--- src/rtl/baud_tick_gen.sv ---
// Programmable baud tick generator: int+frac prescaler (frac part built only with BAUD_TICK_FRAC_EN) driving os/bit/mid strobes.
// Latency: all strobes registered; first os_tick DEF_DIV enabled cycles after reset or div_q cycles after resync.
// Backpressure: none; en=0 freezes all counters and suppresses every strobe.
module baud_tick_gen #(
  parameter int CNT_W    = 16,
  parameter int FRAC_W   = 4,
  parameter int OSR      = 16,
  parameter int DEF_DIV  = 54,
  parameter int DEF_FRAC = 4
) (
  input  logic              sys_clk,
  input  logic              rst,
  input  logic              en,
  input  logic [CNT_W-1:0]  div_int,
  input  logic [FRAC_W-1:0] div_frac,
  input  logic              div_load,
  input  logic              resync,
  output logic              os_tick,
  output logic              bit_tick,
  output logic              mid_tick
);

  localparam int OS_W = (OSR > 1) ? $clog2(OSR) : 1;
  localparam logic [OS_W-1:0]  OS_LAST    = OS_W'(OSR - 1);
  localparam logic [OS_W-1:0]  OS_MID_PRE = OS_W'(OSR / 2 - 1);
  localparam logic [CNT_W-1:0] DIV_RST    = CNT_W'(DEF_DIV);
  localparam logic [CNT_W-1:0] DIV_MIN    = CNT_W'(2);

  logic [CNT_W-1:0] div_q;
  logic [CNT_W-1:0] cnt;
  logic [CNT_W-1:0] pend_int;
  logic [CNT_W-1:0] ld_int;
  logic [CNT_W-1:0] new_div;
  logic [CNT_W-1:0] reload;
  logic [OS_W-1:0]  os_cnt;
  logic             pend_vld;
  logic             wrap;
  logic             carry;

  // A divisor below 2 would leave os_tick stuck high.
  assign ld_int  = (div_int < DIV_MIN) ? DIV_MIN : div_int;
  assign new_div = div_load ? ld_int : (pend_vld ? pend_int : div_q);
  assign wrap    = en && (cnt == '0);
  assign reload  = carry ? new_div : new_div - 1'b1;

`ifdef BAUD_TICK_FRAC_EN
  logic [FRAC_W-1:0] frac_q;
  logic [FRAC_W-1:0] pend_frac;
  logic [FRAC_W-1:0] acc;
  logic [FRAC_W-1:0] new_frac;
  logic [FRAC_W:0]   acc_sum;

  assign new_frac = div_load ? div_frac : (pend_vld ? pend_frac : frac_q);
  assign acc_sum  = {1'b0, acc} + {1'b0, new_frac};
  assign carry    = acc_sum[FRAC_W];

  always_ff @(posedge sys_clk or posedge rst) begin
    if (rst) begin
      frac_q    <= FRAC_W'(DEF_FRAC);
      pend_frac <= '0;
      acc       <= '0;
    end else begin
      if (div_load) begin
        pend_frac <= div_frac;
      end
      if (resync) begin
        frac_q <= new_frac;
        acc    <= '0;
      end else if (!en || wrap) begin
        frac_q <= new_frac;
        if (wrap) begin
          acc <= acc_sum[FRAC_W-1:0];
        end
      end
    end
  end
`else
  logic unused_frac;
  assign unused_frac = ^div_frac;
  assign carry       = 1'b0;
`endif

  always_ff @(posedge sys_clk or posedge rst) begin
    if (rst) begin
      div_q    <= DIV_RST;
      pend_int <= '0;
      pend_vld <= 1'b0;
      cnt      <= DIV_RST - 1'b1;
      os_cnt   <= '0;
      os_tick  <= 1'b0;
      bit_tick <= 1'b0;
      mid_tick <= 1'b0;
    end else begin
      os_tick  <= 1'b0;
      bit_tick <= 1'b0;
      mid_tick <= 1'b0;
      if (div_load) begin
        pend_int <= ld_int;
      end
      if (resync) begin
        div_q    <= new_div;
        pend_vld <= 1'b0;
        os_cnt   <= '0;
        cnt      <= new_div - 1'b1;
      end else if (!en) begin
        // Frozen: a new divisor takes effect at once, the count itself holds.
        div_q    <= new_div;
        pend_vld <= 1'b0;
      end else if (wrap) begin
        div_q    <= new_div;
        pend_vld <= 1'b0;
        cnt      <= reload;
        os_tick  <= 1'b1;
        os_cnt   <= (os_cnt == OS_LAST) ? '0 : os_cnt + 1'b1;
        bit_tick <= (os_cnt == OS_LAST);
        mid_tick <= (os_cnt == OS_MID_PRE);
      end else begin
        cnt <= cnt - 1'b1;
        if (div_load) begin
          pend_vld <= 1'b1;
        end
      end
    end
  end

endmodule

--- config.mk ---
export PLATFORM = asap7
export DESIGN_NAME = baud_tick_gen
export DESIGN_NICKNAME = d
export VERILOG_FILES = /design/src/rtl/baud_tick_gen.sv
export SDC_FILE = /design/constraint.sdc
export NUM_CORES = 1
export LEC_CHECK = 0
export BUFFER_PORTS_ARGS = -buffer_cell BUFx2_ASAP7_75t_R
export CAP_MARGIN = 15
export CORE_UTILIZATION = 40
export CORNER = BC
export CTS_BUF_LIST = BUFx8_ASAP7_75t_R
export CTS_CLUSTER_SIZE = 16
export DETAILED_ROUTE_END_ITERATION = 10
export MAX_ROUTING_LAYER = M5
export PLACE_DENSITY = 0.57
export SLEW_MARGIN = 20
export SYNTH_ARGS = -nofsm -noshare
export SYNTH_HDL_FRONTEND = slang
export SYNTH_SLANG_ARGS = --single-unit
--- constraint.sdc ---
# times in ps, capacitances in fF
create_clock -name sys_clk -period 630 [get_ports sys_clk]
set_clock_uncertainty 10 [all_clocks]
set_input_delay 63 -clock sys_clk [delete_from_list [all_inputs] [get_ports sys_clk]]
set_output_delay 63 -clock sys_clk [all_outputs]
set_load 3 [all_outputs]
==> flow_summary.toml, run 1 <==
[logic_synthesis]
synth_top_area_share_pct = 40.8
synthFlopType = "DFFASRHQNx1"
synth_area_per_cell_um2 = 0.140
ys_async_sr_fraction_pct = 100
synth.area.top_cells = "DFFASRHQNx1 (41%), OA21x2 (9.4%), NAND2x1 (7.9%), OAI21x1 (3.4%), XNOR2x2 (3.1%)"
yosysWarnings = 1
syn-instance-count = 372
ys_seq_area_share_pct = 40.8
synth_top_area_cell = "DFFASRHQNx1"
ys_ff_latch = 56
yosysUniqueCellTypes = 35
synth.cell_area_um2 = 52.1

[power_and_ir_drop]
power_switching_uw = 103
ir_drop_v = 0.00145
swShare_pct = 31.6
power_frac_seq_pct = 44.8
pwr-share-clk_pct = 28.5
p_int_uw = 224
cellPowerDensity_nw_per_um2 = 5650
comb_power_share_pct = 26.7
p_leak_uw = 0.0284

[layout]
finalNetCount = 462
syn_to_final_growth_pct = 11.4
antenna_cells = 0
fill_cells = 670
most-common-layout-cells = "DFFASRHQNx1 (56), TIEHIx1 (56), OA21x2 (48)"
fin_cells = 519
drive_gt1_share_pct = 31.4

[die]
die_area_um2 = 180
start_util_pct = 41.5
die_w_um = 13.4
die_y_um = 13.4
io_pins = 28
row_count = 41
core-area_um2 = 126

[critical_path]
arrival_ps = 372
crit_start = "div_load"
critPathRequiredTime_ps = 645
crit_type = "input port to flip-flop"
critPathMaxFanout = 32
start_kind = "input port"
r2r_start = "pend_vld"
end_kind = "flip-flop"

[sta]
post-route-min-period_ps = 357
timing.final.crit_share_pct = 56.7
fmax_mhz = 2800
fin_ws_ps = 273
rsz0062_at_grt = "no"
setup_violations = 0
max-slew-margin-rel_pct = 36.8
slew_viol_final = 0
tightest_slew_ps = 202
fin_setup_tns_ps = 0
finalHoldViolations = 0

[worst_hold_path]
hp-start = "pend_int[0]"
hold_class = "flip-flop to flip-flop"

[cts]
cts_hold_buf = 0
clock_latency_ps = 39
ctsResizeCount = 0
post-cts-setup-buffers = 0
cts_sinks = 56
clockRootBuffer = "BUFx8"
clk_pin_slew_ps = 14
cts_tree = "built"
cts.path.max_buffers = 2
numCtsBuffers = 5
htree_levels = 2

[grt]
grt_max_degree = 57
overflow = 0
track_usage_pct = 8.70
grt_pass1_wl_um = 1550
grt_pass1_vias = 3286

[placement]
gp_congestion = 0.539
place_ws_ps = 236
numPortBuffers = 23
place_inst = 512
dp_hpwl_um = 634

[route]
final_antenna_net_count = 0
wl_per_cell_um = 1.81
via_count = 3511
finalWirelength_um = 940
first_pass_iters = 3
drtIter0Drc = 64
drc = 0
post_drt_via_cell_ratio = 6.76

[run]
cap_violations = 0

[outcome]
run_status = "finished clean"
metrics by stage:
stage / hold slack, ps / utilization, % / power (µW) / area [µm²]
2_1_floorplan: 27.4 / - / 228 / 54.5
3_3_place_gp: 28.6 / 45.0 / 235 / 56.5
3_5_place_dp: 28.6 / 45.2 / 237 / 56.8
4_1_cts: 28.8 / 46.2 / 330 / 58.0
5_1_grt: 28.4 / 46.2 / 339 / 58.0
6_report: 28.7 / 46.2 / 328 / 58.0
registers in the layout (all words and copies together) (netlist names):
register and flops:
bit_tick 1, mid_tick 1, os_cnt 4, div_q 16
pend_int 16, cnt 16, pend_vld 1, os_tick 1
path summary, 6_finish.rpt:
check                              endpoint  slack (ps)  cells after the start
max in group asynchronous          div_q[2]         498                      3
worst min register to register  pend_int[0]          29                      1
worst min-delay path            pend_int[0]          29                      1
worst max register to register      cnt[15]         286                      6
min in group asynchronous         div_q[12]          51                      3
worst max-delay path                cnt[15]         273                      8
worst max-delay path, stage by stage:
cell and delay, ps:
BUFx2 45, INVx2 52, OA211x2 51, AO21x1 25, OR2x2 25, OR5x1 46
OR5x1 39, NAND3x1 10
logic make-up (layout without fill, tap and decap cells):
family / count (synthesis) / after routing / synth area share (%)
compound gates: 107 / 107 / 22.5
flops: 56 / 56 / 40.8
simple gates: 137 / 137 / 25.3
other cells: 1 / 56 / 0.0840
xor+xnor: 14 / 14 / 4.31
buf+inv: 57 / 67 / 7.00
final cells by class:
cell class	count	area, µm²	area share (%)
timing repair buffer	25	2.00	3.44
multi-input combinational	258	27.2	46.8
clock buffer	7	1.22	2.11
tie	56	2.45	4.22
sequential	56	21.2	36.6
inverter	35	1.55	2.66
tap	82	2.39	4.12
cell usage after synthesis (9+ instances only):
cell type	number
DFFASRHQNx1	56
BUFx2	12
XNOR2x2	10
OR4x1	12
AND3x1	15
OR3x1	11
NAND2x1	47
AND2x2	10
OA211x2	10
AO21x1	18
OA21x2	48
INVx1	34
OAI21x1	15
NOR2x1	9
OR2x2	14
layer usage:
layer	GRT usage, %	share of wire [%]	wire, µm	up-vias
M3	13.6	49	462	108
M7	-	0	0	-
M6	-	0	0	0
M4	1.87	5.3	50	16
M1	-	-	-	1353
M5	1.63	1.8	17	0
M2	15.4	44	409	2034
power groups by stage:
| stage | combinational (µW) | clock [µW] | sequential [µW] |
|---|---|---|---|
| 5_1_grt | 92.2 | 98.9 | 148 |
| 6_report | 87.6 | 93.3 | 147 |
| 3_3_place_gp | 86.5 | 0 | 149 |
| 2_1_floorplan | 81.5 | 0 | 147 |
| 4_1_cts | 87.9 | 95.4 | 147 |
| 3_5_place_dp | 87.7 | 0 | 149 |
Note: power is estimated with default switching activity, not from simulation.
==> inputs of run 2 (changes only) <==
--- a/config.mk
+++ b/config.mk
@@ -13,7 +13,7 @@
 export CTS_CLUSTER_SIZE = 16
 export DETAILED_ROUTE_END_ITERATION = 10
 export MAX_ROUTING_LAYER = M5
-export PLACE_DENSITY = 0.57
+export PLACE_DENSITY = 0.59
 export SLEW_MARGIN = 20
 export SYNTH_ARGS = -nofsm -noshare
 export SYNTH_HDL_FRONTEND = slang
==> constraint.sdc (replaced) <==
# times in ps, capacitances in fF
create_clock -name sys_clk -period 299 [get_ports sys_clk]
set_clock_uncertainty 10 [all_clocks]
set_input_delay 29.9 -clock sys_clk [delete_from_list [all_inputs] [get_ports sys_clk]]
set_output_delay 29.9 -clock sys_clk [all_outputs]
set_load 3 [all_outputs]
==> run 2 against run 1 <==
Compared with the run above: utilization rose by 0.98 points; total power rose by 110%; first-iteration DRC count shrank 16%; count of clock-buffer cells in the layout did not move.
==> flow_summary.toml, run 2 (synthesis results as in run 1) <==
[grt]
groute.layer.m2.usage_pct = 16.4
gr-usage-m4_pct = 1.58
grt_pass1_wl_um = 1580
grt_max_degree = 57
overflow = 0
use_m3_pct = 13.3
grt-busiest-layer = "M2"
grt_pass1_vias = 3297
track_usage_pct = 8.77

[power_and_ir_drop]
p_leak_uw = 0.0295
ir_drop_v = 0.00367
cellPowerDensity_nw_per_um2 = 11700

[cts]
cts_hold_buf = 6
ctsResizeCount = 0
cts_sinks = 56
numCtsBuffers = 5
cts.path.max_buffers = 2
clk_pin_slew_ps = 14
clockRootBuffer = "BUFx8"
cts_tree = "built"
htree_levels = 2
clock_latency_ps = 39
post-cts-setup-buffers = 0

[sta]
fmax_mhz = 3580
finalHoldViolations = 0
setup_violations = 0
timing.final.crit_share_pct = 93.5
post-route-min-period_ps = 279
slew_viol_final = 0
fin_setup_tns_ps = 0
tightest_slew_ps = 94.0
max-slew-margin-rel_pct = 70.6
rsz0062_at_grt = "no"

[layout]
antenna_cells = 0
drive_gt1_share_pct = 33.5
most-common-layout-cells = "DFFASRHQNx1 (56), TIEHIx1 (56), OA21x2 (48)"
reg_top3 = "cnt x16, div_q x16, pend_int x16"
finalNetCount = 476
fin_cells = 533
syn_to_final_growth_pct = 13.7
utilization_pct = 47.2

[route]
m3_length_um = 461
m4_length_um = 62
m2Wirelength_um = 409
first_pass_iters = 2
post_drt_via_cell_ratio = 6.60
wl_per_cell_um = 1.78
finalWirelength_um = 950
final_antenna_net_count = 0
drtIter0Drc = 54
drc = 0
via_count = 3517

[outcome]
run_status = "finished clean"

[worst_hold_path]
hold_class = "input port to asynchronous set/reset pin"

[placement]
gp_congestion = 0.552
place_inst = 520
dp_hpwl_um = 658
numPortBuffers = 23

[critical_path]
worstRegToRegCells = 8
arrival_ps = 294
critPathMaxFanout = 31
r2r_start = "pend_vld"
crit_type = "flip-flop to flip-flop"
crit_path_frequent_cell = "OR5x1"
end_kind = "flip-flop"
critPathRequiredTime_ps = 313
slowest_stage = "OR5x1"
crit_path_max_incr_delay_ps = 43
start_kind = "flip-flop"
cp_cell_sequence = "BUFx6f, NAND2x1, OA211x2, AO21x1, OR3x1, OR5x1, OR5x1, NAND3x1"
crit_start = "pend_vld"

[die]
core-area_um2 = 126
start_util_pct = 41.5
row_count = 41
die_w_um = 13.4
io_pins = 28
die_y_um = 13.4
die_area_um2 = 180

[run]
cap_violations = 0
==> run 2: cell count changes in the layout (fill, tap and decap cells not counted) <==
cell / delta
BUFx12: -1
BUFx2: +6
BUFx3: +5
BUFx6f: +4
==> run 2: cell type report <==
class	count	area [µm²]
clock buffers	7	1.22
fillers	654	66.3
inverters	35	1.55
multi-input cells	258	27.2
flip-flops and latches	56	21.2
well taps	82	2.39
tie cells	56	2.45
repair buffers	39	3.22
==> run 2: worst paths after layout <==
kind | end | slack [ps]
max | cnt[15] | 20
min | pend_int[12] | 3
max reg2reg | cnt[15] | 20
min reg2reg | pend_int[1] | 30
max in group asynchronous | div_q[5] | 224
min in group sys_clk | pend_int[15] | 7
==> run 2: worst max-delay path: cells and delay by family (launching register included) <==
family | cells | cell delay (ps)
AOI/OAI and AO/OA | 2 | 50
and+or+nand+nor | 5 | 126
buffers and inverters | 1 | 22
DFF | 1 | 43
==> run 2: metrics by stage <==
stage          cell area [µm²]  setup WS [ps]  hold slack (ps)  power, µW
6_report                  59.2           19.5             2.88        695
5_1_grt                   59.2           15.0             5.94        719
4_1_cts                   59.2           25.3             5.74        699
3_5_place_dp              57.6           27.7             28.9        502
3_3_place_gp              57.6           29.5             28.5        500
2_1_floorplan             54.5           36.5             23.8        481
==> run 2: power breakdown <==
group,leakage [µW],internal (µW),switching [µW]
clock network,0.00107,106,90.6
registers,0.00663,272,34.1
logic,0.0218,97.3,94.6
==> run 2: per-layer routing <==
layer | share of wire [%] | up-vias
M1 | - | 1381
M2 | 43 | 1974
M3 | 49 | 148
M4 | 6.5 | 14
M5 | 1.7 | 0
M6 | 0 | 0
M7 | 0 | -
